File: config.mk
export PLATFORM = asap7
export DESIGN_NAME = tile_draw_sequencer
export DESIGN_NICKNAME = d
export VERILOG_FILES = /design/src/rtl/tile_draw_sequencer_pkg.sv /design/src/rtl/tile_draw_sequencer_row_store.sv /design/src/rtl/tile_draw_sequencer.sv
export SDC_FILE = /design/constraint.sdc
export NUM_CORES = 1
export LEC_CHECK = 0
export BUFFER_PORTS_ARGS = -buffer_cell BUFx2_ASAP7_75t_R
export CORE_MARGIN = 1
export CORE_UTILIZATION = 34
export CORNER = BC
export CTS_BUF_LIST = BUFx8_ASAP7_75t_R
export CTS_CLUSTER_SIZE = 24
export DETAILED_ROUTE_END_ITERATION = 8
export GPL_ROUTABILITY_DRIVEN = 0
export PLACE_DENSITY = 0.62
export SYNTH_ARGS = -nofsm -noshare
export SYNTH_HDL_FRONTEND = slang
export SYNTH_SLANG_ARGS = --single-unit
File: constraint.sdc
# times in ps, capacitances in fF
create_clock -name clock -period 290 [get_ports clock]
set_clock_uncertainty 15 [all_clocks]
set_input_delay 58 -clock clock [delete_from_list [all_inputs] [get_ports clock]]
set_output_delay 58 -clock clock [all_outputs]
set_load 1 [all_outputs]
File: src/rtl/tile_draw_sequencer_pkg.sv
// Shared types and constants for the tile draw sequencer.
// Optional HIT_HIGHLIGHT_EN selects the hit colour for struck bottom tiles.
package tile_draw_sequencer_pkg;

  localparam int ROWS      = 6;
  localparam int LANES     = 4;
  localparam int ROW_PITCH = 40;

  localparam logic [2:0] COL_BG   = 3'b111;
  localparam logic [2:0] COL_TILE = 3'b000;
  localparam logic [2:0] COL_HIT  = 3'b001;

  typedef enum logic [2:0] {
    S_IDLE,
    S_CLR_GO,
    S_CLR_GAP,
    S_BLK_SCAN,
    S_BLK_GO,
    S_BLK_GAP,
    S_ADVANCE,
    S_DONE
  } state_t;

  function automatic logic [2:0] lane_sanitize(
    input logic       valid,
    input logic [2:0] lane
  );
    if (valid && lane != 3'd0 && lane <= 3'(LANES))
      return lane;
    return 3'd0;
  endfunction

endpackage

File: src/rtl/tile_draw_sequencer_row_store.sv
// Row store: six lane entries, scroll shift, hit flag and miss detection.
// HIT_HIGHLIGHT_EN picks the hit colour for a struck bottom-row tile.
module tile_draw_sequencer_row_store
  import tile_draw_sequencer_pkg::*;
(
  input  logic       clock,
  input  logic       resetn,
  input  logic       i_shift,
  input  logic [2:0] i_lane,
  input  logic       i_lane_valid,
  input  logic       i_hit,
  input  logic [2:0] i_rd_addr,
  output logic [2:0] o_rd_data,
  output logic [2:0] o_rd_colour,
  output logic       o_miss,
  output logic       o_ready
);

  logic [ROWS-1:0][2:0] r_rows;
  logic                 r_hit_flag;
  logic                 r_miss;
  logic                 r_ready;
  logic                 w_row0_live;

  assign w_row0_live = (r_rows[0] != 3'd0);

  always_ff @(posedge clock or negedge resetn) begin
    if (!resetn) begin
      r_rows     <= '0;
      r_hit_flag <= 1'b0;
      r_miss     <= 1'b0;
      r_ready    <= 1'b0;
    end else begin
      r_miss  <= 1'b0;
      r_ready <= 1'b0;
      if (i_shift) begin
        r_rows     <= {lane_sanitize(i_lane_valid, i_lane),
                       r_rows[ROWS-1:1]};
        r_miss     <= w_row0_live && !r_hit_flag;
        r_ready    <= i_lane_valid;
        r_hit_flag <= 1'b0;
      end else if (i_hit && w_row0_live) begin
        r_hit_flag <= 1'b1;
      end
    end
  end

  assign o_rd_data = (i_rd_addr < 3'(ROWS)) ? r_rows[i_rd_addr] : 3'd0;

`ifdef HIT_HIGHLIGHT_EN
  assign o_rd_colour = (i_rd_addr == 3'd0 && r_hit_flag) ? COL_HIT
                                                          : COL_TILE;
`else
  assign o_rd_colour = (r_hit_flag && 1'b0) ? COL_HIT : COL_TILE;
`endif

  assign o_miss  = r_miss;
  assign o_ready = r_ready;

endmodule

File: src/rtl/tile_draw_sequencer.sv
// Per-frame sequencer: clear four lanes, draw live tiles, then scroll.
// HIT_HIGHLIGHT_EN (in row store) draws a struck bottom tile in the hit colour.
module tile_draw_sequencer
  import tile_draw_sequencer_pkg::*;
(
  input  logic       clock,
  input  logic       resetn,
  input  logic       frame_tick,
  input  logic [1:0] speed,
  input  logic [2:0] new_lane,
  input  logic       new_lane_valid,
  output logic       new_lane_ready,
  input  logic       hit,
  output logic       line_go,
  input  logic       line_done,
  output logic [2:0] line_6,
  output logic       block_go,
  input  logic       block_done,
  output logic [2:0] block_line_id,
  output logic [2:0] block_row,
  output logic [5:0] offset,
  output logic [2:0] colour,
  output logic       busy,
  output logic       frame_done,
  output logic       miss
);

  state_t     r_state;
  logic [2:0] r_lane_cnt;
  logic [2:0] r_row_cnt;
  logic       r_pending;
  logic [5:0] r_offset;
  logic       r_line_go;
  logic [2:0] r_line_6;
  logic       r_block_go;
  logic [2:0] r_block_line_id;
  logic [2:0] r_block_row;
  logic [2:0] r_colour;
  logic       r_busy;
  logic       r_frame_done;

  logic [6:0] w_sum;
  logic       w_wrap;
  logic [5:0] w_off_next;
  logic       w_shift;
  logic [2:0] w_rd_data;
  logic [2:0] w_rd_colour;

  assign w_sum      = {1'b0, r_offset} + 7'(speed);
  assign w_wrap     = (w_sum >= 7'(ROW_PITCH));
  assign w_off_next = 6'(w_wrap ? w_sum - 7'(ROW_PITCH) : w_sum);
  assign w_shift    = (r_state == S_ADVANCE) && w_wrap;

  tile_draw_sequencer_row_store u_rows (
    .clock        (clock),
    .resetn       (resetn),
    .i_shift      (w_shift),
    .i_lane       (new_lane),
    .i_lane_valid (new_lane_valid),
    .i_hit        (hit),
    .i_rd_addr    (r_row_cnt),
    .o_rd_data    (w_rd_data),
    .o_rd_colour  (w_rd_colour),
    .o_miss       (miss),
    .o_ready      (new_lane_ready)
  );

  always_ff @(posedge clock or negedge resetn) begin
    if (!resetn) begin
      r_state         <= S_IDLE;
      r_lane_cnt      <= 3'd0;
      r_row_cnt       <= 3'd0;
      r_pending       <= 1'b0;
      r_offset        <= 6'd0;
      r_line_go       <= 1'b0;
      r_line_6        <= 3'd1;
      r_block_go      <= 1'b0;
      r_block_line_id <= 3'd0;
      r_block_row     <= 3'd0;
      r_colour        <= COL_BG;
      r_busy          <= 1'b0;
      r_frame_done    <= 1'b0;
    end else begin
      r_frame_done <= 1'b0;
      // A tick while a pass runs is remembered once; extras are dropped.
      if (frame_tick && r_state != S_IDLE)
        r_pending <= 1'b1;
      unique case (r_state)
        S_IDLE: begin
          if (frame_tick || r_pending) begin
            r_pending  <= 1'b0;
            r_lane_cnt <= 3'd1;
            r_line_6   <= 3'd1;
            r_line_go  <= 1'b1;
            r_colour   <= COL_BG;
            r_busy     <= 1'b1;
            r_state    <= S_CLR_GO;
          end
        end
        S_CLR_GO: begin
          if (line_done) begin
            r_line_go <= 1'b0;
            r_state   <= S_CLR_GAP;
          end
        end
        S_CLR_GAP: begin
          if (r_lane_cnt < 3'(LANES)) begin
            r_lane_cnt <= r_lane_cnt + 3'd1;
            r_line_6   <= r_lane_cnt + 3'd1;
            r_line_go  <= 1'b1;
            r_colour   <= COL_BG;
            r_state    <= S_CLR_GO;
          end else begin
            r_row_cnt <= 3'd0;
            r_state   <= S_BLK_SCAN;
          end
        end
        S_BLK_SCAN: begin
          if (r_row_cnt >= 3'(ROWS)) begin
            r_state <= S_ADVANCE;
          end else if (w_rd_data == 3'd0) begin
            r_row_cnt <= r_row_cnt + 3'd1;
          end else begin
            r_block_go      <= 1'b1;
            r_block_line_id <= w_rd_data;
            r_block_row     <= r_row_cnt;
            r_colour        <= w_rd_colour;
            r_state         <= S_BLK_GO;
          end
        end
        S_BLK_GO: begin
          if (block_done) begin
            r_block_go <= 1'b0;
            r_state    <= S_BLK_GAP;
          end
        end
        S_BLK_GAP: begin
          r_row_cnt <= r_row_cnt + 3'd1;
          r_state   <= S_BLK_SCAN;
        end
        S_ADVANCE: begin
          r_offset     <= w_off_next;
          r_frame_done <= 1'b1;
          r_state      <= S_DONE;
        end
        S_DONE: begin
          r_busy  <= 1'b0;
          r_state <= S_IDLE;
        end
        default: r_state <= S_IDLE;
      endcase
    end
  end

  assign line_go       = r_line_go;
  assign line_6        = r_line_6;
  assign block_go      = r_block_go;
  assign block_line_id = r_block_line_id;
  assign block_row     = r_block_row;
  assign offset        = r_offset;
  assign colour        = r_colour;
  assign busy          = r_busy;
  assign frame_done    = r_frame_done;

endmodule

==> key figures, run 1 <==
STA
  • Final Cycle Share: between 90% and 100%
  • Final Hold Vio Count: 0
  • Worst slew pin tran: between 100 and 150 ps
  • RSZ-0062 raised after global routing: no
  • Final setup viols: 0
  • Setup TNS: 0 ps
  • Pins Over Slew Limit: 0
  • Period minus WS final: roughly 280 ps
  • F_max: about 3600 MHz
  • Worst rel slew slack: 66.93%

Drt
  • Drt via density: 6.116
  • Final wirelength: between 600 and 700 µm
  • 1st-iter DRT viols: 54
  • Routed len/inst: 1.569 µm
  • M2 wire length: 280 µm
  • Drt pass-1 iters: 4
  • DRC: 0
  • Routed vias: 2,697
  • M3 wire len: roughly 340 µm
  • Routed length on M4: about 50 µm
  • Final ANT Viol Nets: 0

Synth
  • FFs w/ async S/R, synth: between 90% and 100%
  • Post-synthesis sequential area ratio: a little under half
  • Post-Syn Area: 39.64 µm²
  • Synthesized area per cell: 0.1411 µm²
  • Synth Instances: 281
  • Largest cells by area after synthesis: DFFASRHQNx1 47%, NAND2x1 5.3%, OA21x2 5.1%
  • Synth cell types: 34
  • Synth area leader: DFFASRHQNx1
  • Yosys reg bits: between 40 and 50
  • Yosys warns: 1
  • Top-count cell post-synth: DFFASRHQNx1
  • Post-synth top flop: DFFASRHQNx1
  • Synth top area share: a little under half
  • Most common library cells after synthesis: 49 x DFFASRHQNx1, 42 x INVx1, 24 x NAND2x1

Power and ir drop
  • Peak supply drop: approximately 0.007 V
  • PwrDens: 26,040 nW/µm²
  • Total Power: between 1 and 1.5 mW
  • Leak Pwr: 23.54 nW

GRT
  • Tot GR Track Use: 5.427%
  • Vias in the first global route: 2,504
  • Largest net degree at the start of global routing: 30
  • GR Overflow Total: 0
  • Global-route wire length before repair: 1.171 mm

Floorplan
  • Core box area: about 110 µm²
  • Initial Util: a little over a third
  • Row count: 39
  • Die Footprint: roughly 160 µm²
  • Die width: roughly 13 µm
  • Top Ports: 36
  • Die Ht: 12.80 µm

Placed design
  • Dpl hpwl: approximately 520 µm
  • Placed cell count: approximately 430
  • # port buffers: 35
  • Placement Cell Area: ~46 µm²

Status
  • Status: finished, final reports clean

Clocking
  • H-tree depth: 2
  • Worst skew pair latency: about 38 ps
  • Maximum buffer depth of the clock tree: 2
  • Clk slew on worst S/H paths: 14 ps
  • Cts hold-fix bufs: 0
  • Root buf cell: BUFx8
  • Post-CTS sizing: 0
  • CTS tree: built
  • Clk sinks: 49
  • Post-CTS Setup Bufs: 0
  • Cts bufs inserted: 5

Worst hold path
  • Worst Hold Class: input port to async pin

Finish
  • Area growth syn-to-layout: 18.68%
  • # nets final: 375
  • Final cell count without fillers: 441
  • Antenna cells: 0
  • Fillers: between 500 and 600
  • Cell area after layout: 47.05 µm²
  • Proportion of layout cells with a drive suffix above 1: 30.85%

Setup path
  • Worst EP arrival: roughly 290 ps
  • Critical Path Sink Type: flip-flop
  • CP Class: flip-flop to flip-flop
  • Critical Path Start Type: flip-flop
  • Critical path required time: 298 ps
  • Crit path max fanout: 12

Job
  • Maximum Capacitance Violations: 0
worst max-delay path: stages (launching register included):
cell and delay, ps:
DFFASRHQNx1 69, INVx1 41, AOI221x1 21, OA22x2 23
OR4x1 45, NAND2x2 24, AO32x1 22
logic make-up (layout without fill, tap and decap cells):
family / count (synthesis) / count (layout) / synth area share [%]
and+or+nand+nor: 83 / 83 / 19.53
xor gates and xnor gates: 2 / 2 / 0.8091
adders and majority gates: 1 / 1 / 0.5149
AOI/OAI and AO/OA: 82 / 82 / 23.02
buffers and inverters: 63 / 97 / 9.158
DFF: 49 / 49 / 46.86
other: 1 / 49 / 0.1103
sequential cells by signal, summed over array words and instances (netlist names):
name	count
u_rows.r_rows	18
offset	6
block_line_id	3
block_row	3
r_lane_cnt	3
r_row_cnt	3
r_state	3
block_go	1
busy	1
colour	1
frame_done	1
line_6	1
line_go	1
r_pending	1
u_rows.o_miss	1
u_rows.o_ready	1
u_rows.r_hit_flag	1
cells in the final DEF, fill, tap and decap left out:
cell type	n
AND2x2	15
AND2x4	1
AND3x1	6
AND4x1	5
AND5x1	1
AO21x1	16
AO221x1	4
AO22x1	2
AO22x2	1
AO32x1	2
AOI21x1	14
AOI221x1	1
BUFx2	35
BUFx3	8
BUFx6f	2
BUFx8	6
DFFASRHQNx1	49
FAx1	1
INVx1	43
INVx2	2
INVx3	1
NAND2x1	24
NAND2x2	1
NOR2x1	6
NOR3x1	2
OA211x2	7
OA21x2	20
OA22x2	2
OAI21x1	13
OR2x2	9
OR3x1	7
OR4x1	4
OR5x1	2
TIEHIx1	49
XNOR2x2	2
stage by stage:
| stage | setup slack (ps) | hold slack (ps) | util [%] |
|---|---|---|---|
| 6_report | 12.37 | 16.94 | 41.58 |
| 5_1_grt | 4.679 | 18.85 | 41.58 |
| 4_1_cts | 15.44 | 20.00 | 41.58 |
| 3_5_place_dp | 17.66 | 23.48 | 40.55 |
| 3_3_place_gp | 21.27 | 23.29 | 40.55 |
| 2_1_floorplan | 28.64 | 17.21 | - |
final cells by class:
| class | count | area [µm²] | share of cell area, % |
|---|---|---|---|
| sequential | 49 | 18.57 | 39.48 |
| multi-input combinational | 168 | 17.39 | 36.97 |
| timing repair buffer | 45 | 3.543 | 7.530 |
| tap | 78 | 2.274 | 4.834 |
| tie | 49 | 2.143 | 4.555 |
| inverter | 44 | 1.954 | 4.152 |
| clock buffer | 6 | 1.050 | 2.231 |
| clock inverter | 2 | 0.1166 | 0.2479 |
path summary, 6_finish.rpt:
check	slack, ps	end	startpoint	cells past startpoint
min in group clock	21	u_rows.r_hit_flag$_DFFE_PN0P_	hit	3
setup / recovery	12	block_line_id[1]$_DFFE_PN0P_	r_row_cnt[1]$_DFFE_PN0P_	6
setup reg to reg	12	block_line_id[1]$_DFFE_PN0P_	r_row_cnt[1]$_DFFE_PN0P_	6
hold / removal	17	u_rows.o_miss$_DFF_PN0_	resetn	1
max in group asynchronous	177	u_rows.r_rows[14]$_DFFE_PN0P_	resetn	2
hold reg to reg	24	line_go$_DFFE_PN0P_	line_go$_DFFE_PN0P_	1
report_power, final:
part / switching, mW / total, mW / internal (mW)
logic: 0.296 / 0.603 / 0.306
clock network: 0.0846 / 0.181 / 0.0964
registers: 0.0854 / 0.441 / 0.356
metal layers:
metal / track usage [%] / vias to the layer above / part of all wire (%)
M7: 0 / - / 0
M6: 0 / 0 / 0
M5: 1.931 / 0 / 3.6
M4: 1.822 / 29 / 7.1
M3: 10.18 / 111 / 49
M2: 12.81 / 1518 / 40
M1: - / 1039 / -
Power figures use the tool's default switching activity.
==> run 2, diff against run 1 <==
--- a/config.mk
+++ b/config.mk
@@ -5,15 +5,15 @@
 export SDC_FILE = /design/constraint.sdc
 export NUM_CORES = 1
 export LEC_CHECK = 0
-export BUFFER_PORTS_ARGS = -buffer_cell BUFx2_ASAP7_75t_R
 export CORE_MARGIN = 1
 export CORE_UTILIZATION = 34
 export CORNER = BC
 export CTS_BUF_LIST = BUFx8_ASAP7_75t_R
 export CTS_CLUSTER_SIZE = 24
 export DETAILED_ROUTE_END_ITERATION = 8
+export DONT_BUFFER_PORTS = 1
 export GPL_ROUTABILITY_DRIVEN = 0
-export PLACE_DENSITY = 0.62
+export PLACE_DENSITY = 0.59
 export SYNTH_ARGS = -nofsm -noshare
 export SYNTH_HDL_FRONTEND = slang
 export SYNTH_SLANG_ARGS = --single-unit
==> key figures, run 2 (same netlist as run 1, synthesis figures left out) <==
Status
  • Status: finished, final reports clean

Drt
  • Routed vias: approximately 2,500
  • Drt pass-1 iters: 4
  • Routed len/inst: between 1.5 and 2 µm
  • Drt via density: around 6.2
  • DRC: 0
  • Final ANT Viol Nets: 0
  • 1st-iter DRT viols: 59
  • Final wirelength: between 600 and 700 µm

Floorplan
  • Initial Util: a little over a third
  • Row count: 39
  • Top Ports: 36
  • Die width: 12.80 µm
  • Die Ht: between 10 and 15 µm
  • Core box area: about 110 µm²
  • Die Footprint: about 160 µm²

Finish
  • Max FFs per register: 18
  • Area growth syn-to-layout: 11.62%
  • Largest Register: u_rows.r_rows
  • Final cell count without fillers: 405
  • Antenna cells: 0
  • Commonest non-fill, non-tap cells in the layout: 49 x DFFASRHQNx1, 49 x TIEHIx1, 42 x INVx1
  • # nets final: between 300 and 400
  • Utilization of the core after routing: between 30% and 40%
  • Proportion of layout cells with a drive suffix above 1: a little under a quarter

Worst hold path
  • Min-Delay Startpoint: new_lane_valid
  • Worst hold stages: 1
  • Worst Hold Class: input port to flip-flop
  • Hold EP: u_rows.o_ready$_DFF_PN0_

Setup path
  • Crit path max fanout: 17
  • Worst R2R Start: offset[0]$_DFFE_PN0P_
  • CP bufs+invs: 2
  • Reg-to-Reg End: u_rows.r_rows[6]$_DFFE_PN0P_
  • Critical path required time: 299 ps
  • Most frequent CP cell: NOR2x1
  • Worst EP arrival: 274 ps
  • R2R setup slack: ~25 ps
  • Crit-path cells: INVx1 -> AND2x2 -> FAx1 -> NOR2x1 -> NOR2x1 -> AO21x1 -> OR2x2 -> BUFx6f -> NAND2x1 -> OA21x2
  • Worst path slowest cell: DFFASRHQNx1
  • CP delay by family, top: simple AND/OR/NAND/NOR gates
  • Critical Path Start Type: flip-flop
  • Worst reg-to-reg path cell count: 10
  • Slowest stage delay, CP: between 40 and 50 ps
  • CP Class: flip-flop to flip-flop
  • Critical Path Sink Type: flip-flop

Clocking
  • Post-CTS sizing: 0
  • Clk sinks: 49
  • Root buf cell: BUFx8
  • CTS tree: built
  • Worst skew pair latency: between 30 and 40 ps
  • Post-CTS Setup Bufs: 0
  • Cts hold-fix bufs: 1
  • Clk slew on worst S/H paths: around 15 ps
  • Cts bufs inserted: 5
  • H-tree depth: 2
  • Maximum buffer depth of the clock tree: 2

STA
  • Worst slew pin tran: between 150 and 200 ps
  • Setup TNS: 0 ps
  • Worst rel slew slack: roughly 49%
  • Period minus WS final: between 200 and 300 ps
  • Fin worst setup slack: 24.89 ps
  • RSZ-0062 raised after global routing: no
  • Final Hold Vio Count: 0
  • Pins Over Slew Limit: 0
  • Final Cycle Share: roughly nine tenths
  • F_max: between 3000 and 4000 MHz
  • Final setup viols: 0

GRT
  • GR Overflow Total: 0
  • Tot GR Track Use: around 5.3%
  • Global-route wire length before repair: between 1 and 1.5 mm
  • Vias in the first global route: around 2,400
  • Largest net degree at the start of global routing: 50

Power and ir drop
  • Total Power: 1.161 mW
  • Leak Pwr: 21.42 nW
  • PwrDens: ~26,000 nW/µm²
  • Peak supply drop: 0.006372 V

Job
  • Maximum Capacitance Violations: 0

Placed design
  • Placed cell count: between 300 and 400
  • DP Worst Slack: 30.04 ps
  • # port buffers: 0
  • Dpl hpwl: approximately 510 µm
run 2: changes by cell type in the layout (fill, tap and decap cells not counted), sizes merged:
cell / before / now
BUF: 51 / 14
INV: 46 / 47
run 2: area by class of cell:
class,instances,area (µm²)
clock buffer,5,0.8748
clock inverter,3,0.2041
fill,588,68.91
inverter,44,1.954
multi-input combinational,168,17.39
sequential,49,18.57
tap,78,2.274
tie,49,2.143
timing repair buffer,9,0.8311
run 2: worst max-delay path by stage:
stage                             startpoint  slack, ps  cells past startpoint                             to
floorplan                           speed[0]         29                      9   u_rows.r_rows[9]$_DFFE_PN0P_
global placement       offset[0]$_DFFE_PN0P_         31                     10  u_rows.r_rows[16]$_DFFE_PN0P_
detailed placement  r_row_cnt[1]$_DFFE_PN0P_         30                      6   block_line_id[1]$_DFFE_PN0P_
CTS                    offset[0]$_DFFE_PN0P_         26                     10   u_rows.r_rows[5]$_DFFE_PN0P_
global route           offset[0]$_DFFE_PN0P_         14                     10   u_rows.r_rows[1]$_DFFE_PN0P_
finish                 offset[0]$_DFFE_PN0P_         25                     10   u_rows.r_rows[6]$_DFFE_PN0P_
run 2: report_power, final:
| group | internal, mW | switching (mW) | total [mW] | leakage, nW |
|---|---|---|---|---|
| registers | 0.356 | 0.0843 | 0.441 | 5.73 |
| clock network | 0.0828 | 0.0862 | 0.169 | 0.892 |
| logic | 0.266 | 0.285 | 0.552 | 14.8 |
| total | 0.705 | 0.456 | 1.16 | 21.4 |
run 2: routing by layer:
layer	up-vias	wire length (µm)	GRT usage [%]
M1	967	-	-
M2	1420	281	12.42
M3	90	323	10.27
M4	25	39	1.506
M5	0	26	1.831
M6	0	0	0
M7	-	0	0
run 2: metrics by stage:
step	cell area [µm²]	hold WS, ps
5_1_grt	44.25	2.793
2_1_floorplan	41.74	17.21
4_1_cts	44.25	4.465
3_3_place_gp	43.10	23.42
3_5_place_dp	43.10	23.93
6_report	44.25	3.916
run 2: worst reg2reg max path, delay by kind of cell (launching register included):
kind            cells  stage delay, ps
simple gates        5              93
flops               1              46
fa+ha+maj           1              23
buf+inv             2              35
compound gates      2              39
==> run 3, diff against run 2 <==
--- a/config.mk
+++ b/config.mk
@@ -14,6 +14,7 @@
 export DONT_BUFFER_PORTS = 1
 export GPL_ROUTABILITY_DRIVEN = 0
 export PLACE_DENSITY = 0.59
+export RECOVER_POWER = 100
 export SYNTH_ARGS = -nofsm -noshare
 export SYNTH_HDL_FRONTEND = slang
 export SYNTH_SLANG_ARGS = --single-unit
==> key figures, run 3 (same netlist as run 1, synthesis figures left out) <==
Drt
  • Drt via density: roughly 6.2
  • Final ANT Viol Nets: 0
  • Routed length on M4: roughly 38 µm
  • Final wirelength: 675 µm
  • Drt pass-1 iters: 4
  • Routed vias: between 2,000 and 3,000
  • M3 wire len: between 300 and 400 µm
  • DRC: 0
  • 1st-iter DRT viols: 54
  • Routed len/inst: 1.667 µm
  • M2 wire length: about 280 µm

Floorplan
  • Die Ht: roughly 13 µm
  • Die width: 12.80 µm
  • Row count: 39
  • Die Footprint: ~160 µm²
  • Core box area: about 110 µm²
  • Initial Util: between 30% and 40%
  • Top Ports: 36

STA
  • Worst slew pin tran: ~160 ps
  • Period minus WS final: roughly 270 ps
  • RSZ-0062 raised after global routing: no
  • F_max: 3749 MHz
  • Final Hold Vio Count: 0
  • Final Cycle Share: 91.97%
  • Pins Over Slew Limit: 0
  • Setup TNS: 0 ps
  • Worst rel slew slack: between 40% and 50%
  • Final setup viols: 0
  • Hold slack final: just under 4 ps

Placed design
  • Placed cell count: 396
  • Placement Cell Area: roughly 43 µm²
  • # port buffers: 0
  • Dpl hpwl: 505.3 µm

Setup path
  • Crit path max fanout: 12
  • Critical path required time: 299 ps
  • R2R setup slack: around 23 ps
  • Worst EP arrival: roughly 280 ps
  • Worst R2R Start: r_row_cnt[1]$_DFFE_PN0P_
  • Critical Path Start Type: flip-flop
  • Reg-to-Reg End: block_line_id[1]$_DFFE_PN0P_
  • Critical Path Sink Type: flip-flop
  • Worst reg-to-reg path cell count: 6
  • CP Class: flip-flop to flip-flop

Finish
  • Max FFs per register: 18
  • Area growth syn-to-layout: 11.36%
  • Final cell count without fillers: about 410
  • Cell area after layout: about 44 µm²
  • Largest Register: u_rows.r_rows
  • Proportion of layout cells with a drive suffix above 1: between 20 and 25%
  • # nets final: about 340
  • Commonest non-fill, non-tap cells in the layout: 49 x DFFASRHQNx1, 49 x TIEHIx1, 43 x INVx1
  • Antenna cells: 0

Worst hold path
  • Hold EP: u_rows.o_ready$_DFF_PN0_
  • Worst hold stages: 1
  • Worst Hold Class: input port to flip-flop
  • Min-Delay Startpoint: new_lane_valid

Power and ir drop
  • PwrDens: 26,220 nW/µm²
  • Leak Pwr: between 20 and 25 nW
  • Peak supply drop: 0.006371 V

Clocking
  • Maximum buffer depth of the clock tree: 2
  • H-tree depth: 2
  • Clk slew on worst S/H paths: 15 ps
  • Cts bufs inserted: 5
  • Cts hold-fix bufs: 1
  • Worst skew pair latency: roughly 39 ps
  • CTS tree: built
  • Post-CTS Setup Bufs: 0
  • Clk sinks: between 40 and 50
  • Post-CTS sizing: 0
  • Root buf cell: BUFx8

Job
  • Maximum Capacitance Violations: 0

GRT
  • GR Overflow Total: 0
  • Largest net degree at the start of global routing: 50
  • Global-route wire length before repair: 1.150 mm
  • Vias in the first global route: 2,412
  • Tot GR Track Use: under 10%

Status
  • Status: finished, final reports clean
==> run 3: per-layer routing <==
metal	GRT usage, %	share of wire, %	vias to the layer above
M2	12.42	42	1439
M5	1.831	3.9	0
M6	0	0	0
M4	1.506	5.6	25
M7	0	0	-
M3	10.27	48	88
M1	-	-	967
==> run 3: final cells by class <==
type / count / area (µm²)
tap: 78 / 2.274
inverter: 44 / 1.939
multi-input combinational: 168 / 17.34
sequential: 49 / 18.57
clock buffer: 5 / 0.8748
clock inverter: 3 / 0.2041
timing repair buffer: 9 / 0.8019
fill: 592 / 69.01
tie: 49 / 2.143
==> run 3: report_power, final <==
group / switching, mW / internal (mW) / total (mW) / leakage [nW]
Clock: 0.0866 / 0.0828 / 0.169 / 0.892
Sequential: 0.0836 / 0.356 / 0.440 / 5.73
Combinational: 0.285 / 0.264 / 0.549 / 14.6
Total: 0.455 / 0.703 / 1.16 / 21.3
==> run 3: metrics by stage <==
step                power [mW]  setup slack [ps]  utilization [%]
floorplan               0.9599             28.64                -
detailed placement      0.9951             30.04            38.09
finish                   1.158             23.29            39.02
CTS                      1.169             25.57            39.11
global placement        0.9899             30.98            38.09
global route             1.204             13.03            39.02
==> run 3: worst max path at each step <==
stage | startpoint | to | slack, ps | depth (start not counted)
finish | r_row_cnt[1]$_DFFE_PN0P_ | block_line_id[1]$_DFFE_PN0P_ | 23 | 6
global route | r_row_cnt[1]$_DFFE_PN0P_ | block_line_id[1]$_DFFE_PN0P_ | 13 | 6
detailed placement | r_row_cnt[1]$_DFFE_PN0P_ | block_line_id[1]$_DFFE_PN0P_ | 30 | 6
floorplan | speed[0] | u_rows.r_rows[9]$_DFFE_PN0P_ | 29 | 9
global placement | offset[0]$_DFFE_PN0P_ | u_rows.r_rows[16]$_DFFE_PN0P_ | 31 | 10
CTS | offset[0]$_DFFE_PN0P_ | u_rows.r_rows[5]$_DFFE_PN0P_ | 26 | 10
==> run 3: critical path, cell delays in order, from the launching register on <==
cell	delay (ps)
DFFASRHQNx1	69
INVx1	30
AOI221x1	18
OA22x2	23
OR4x1	43
NAND2x1	30
AO32x1	24
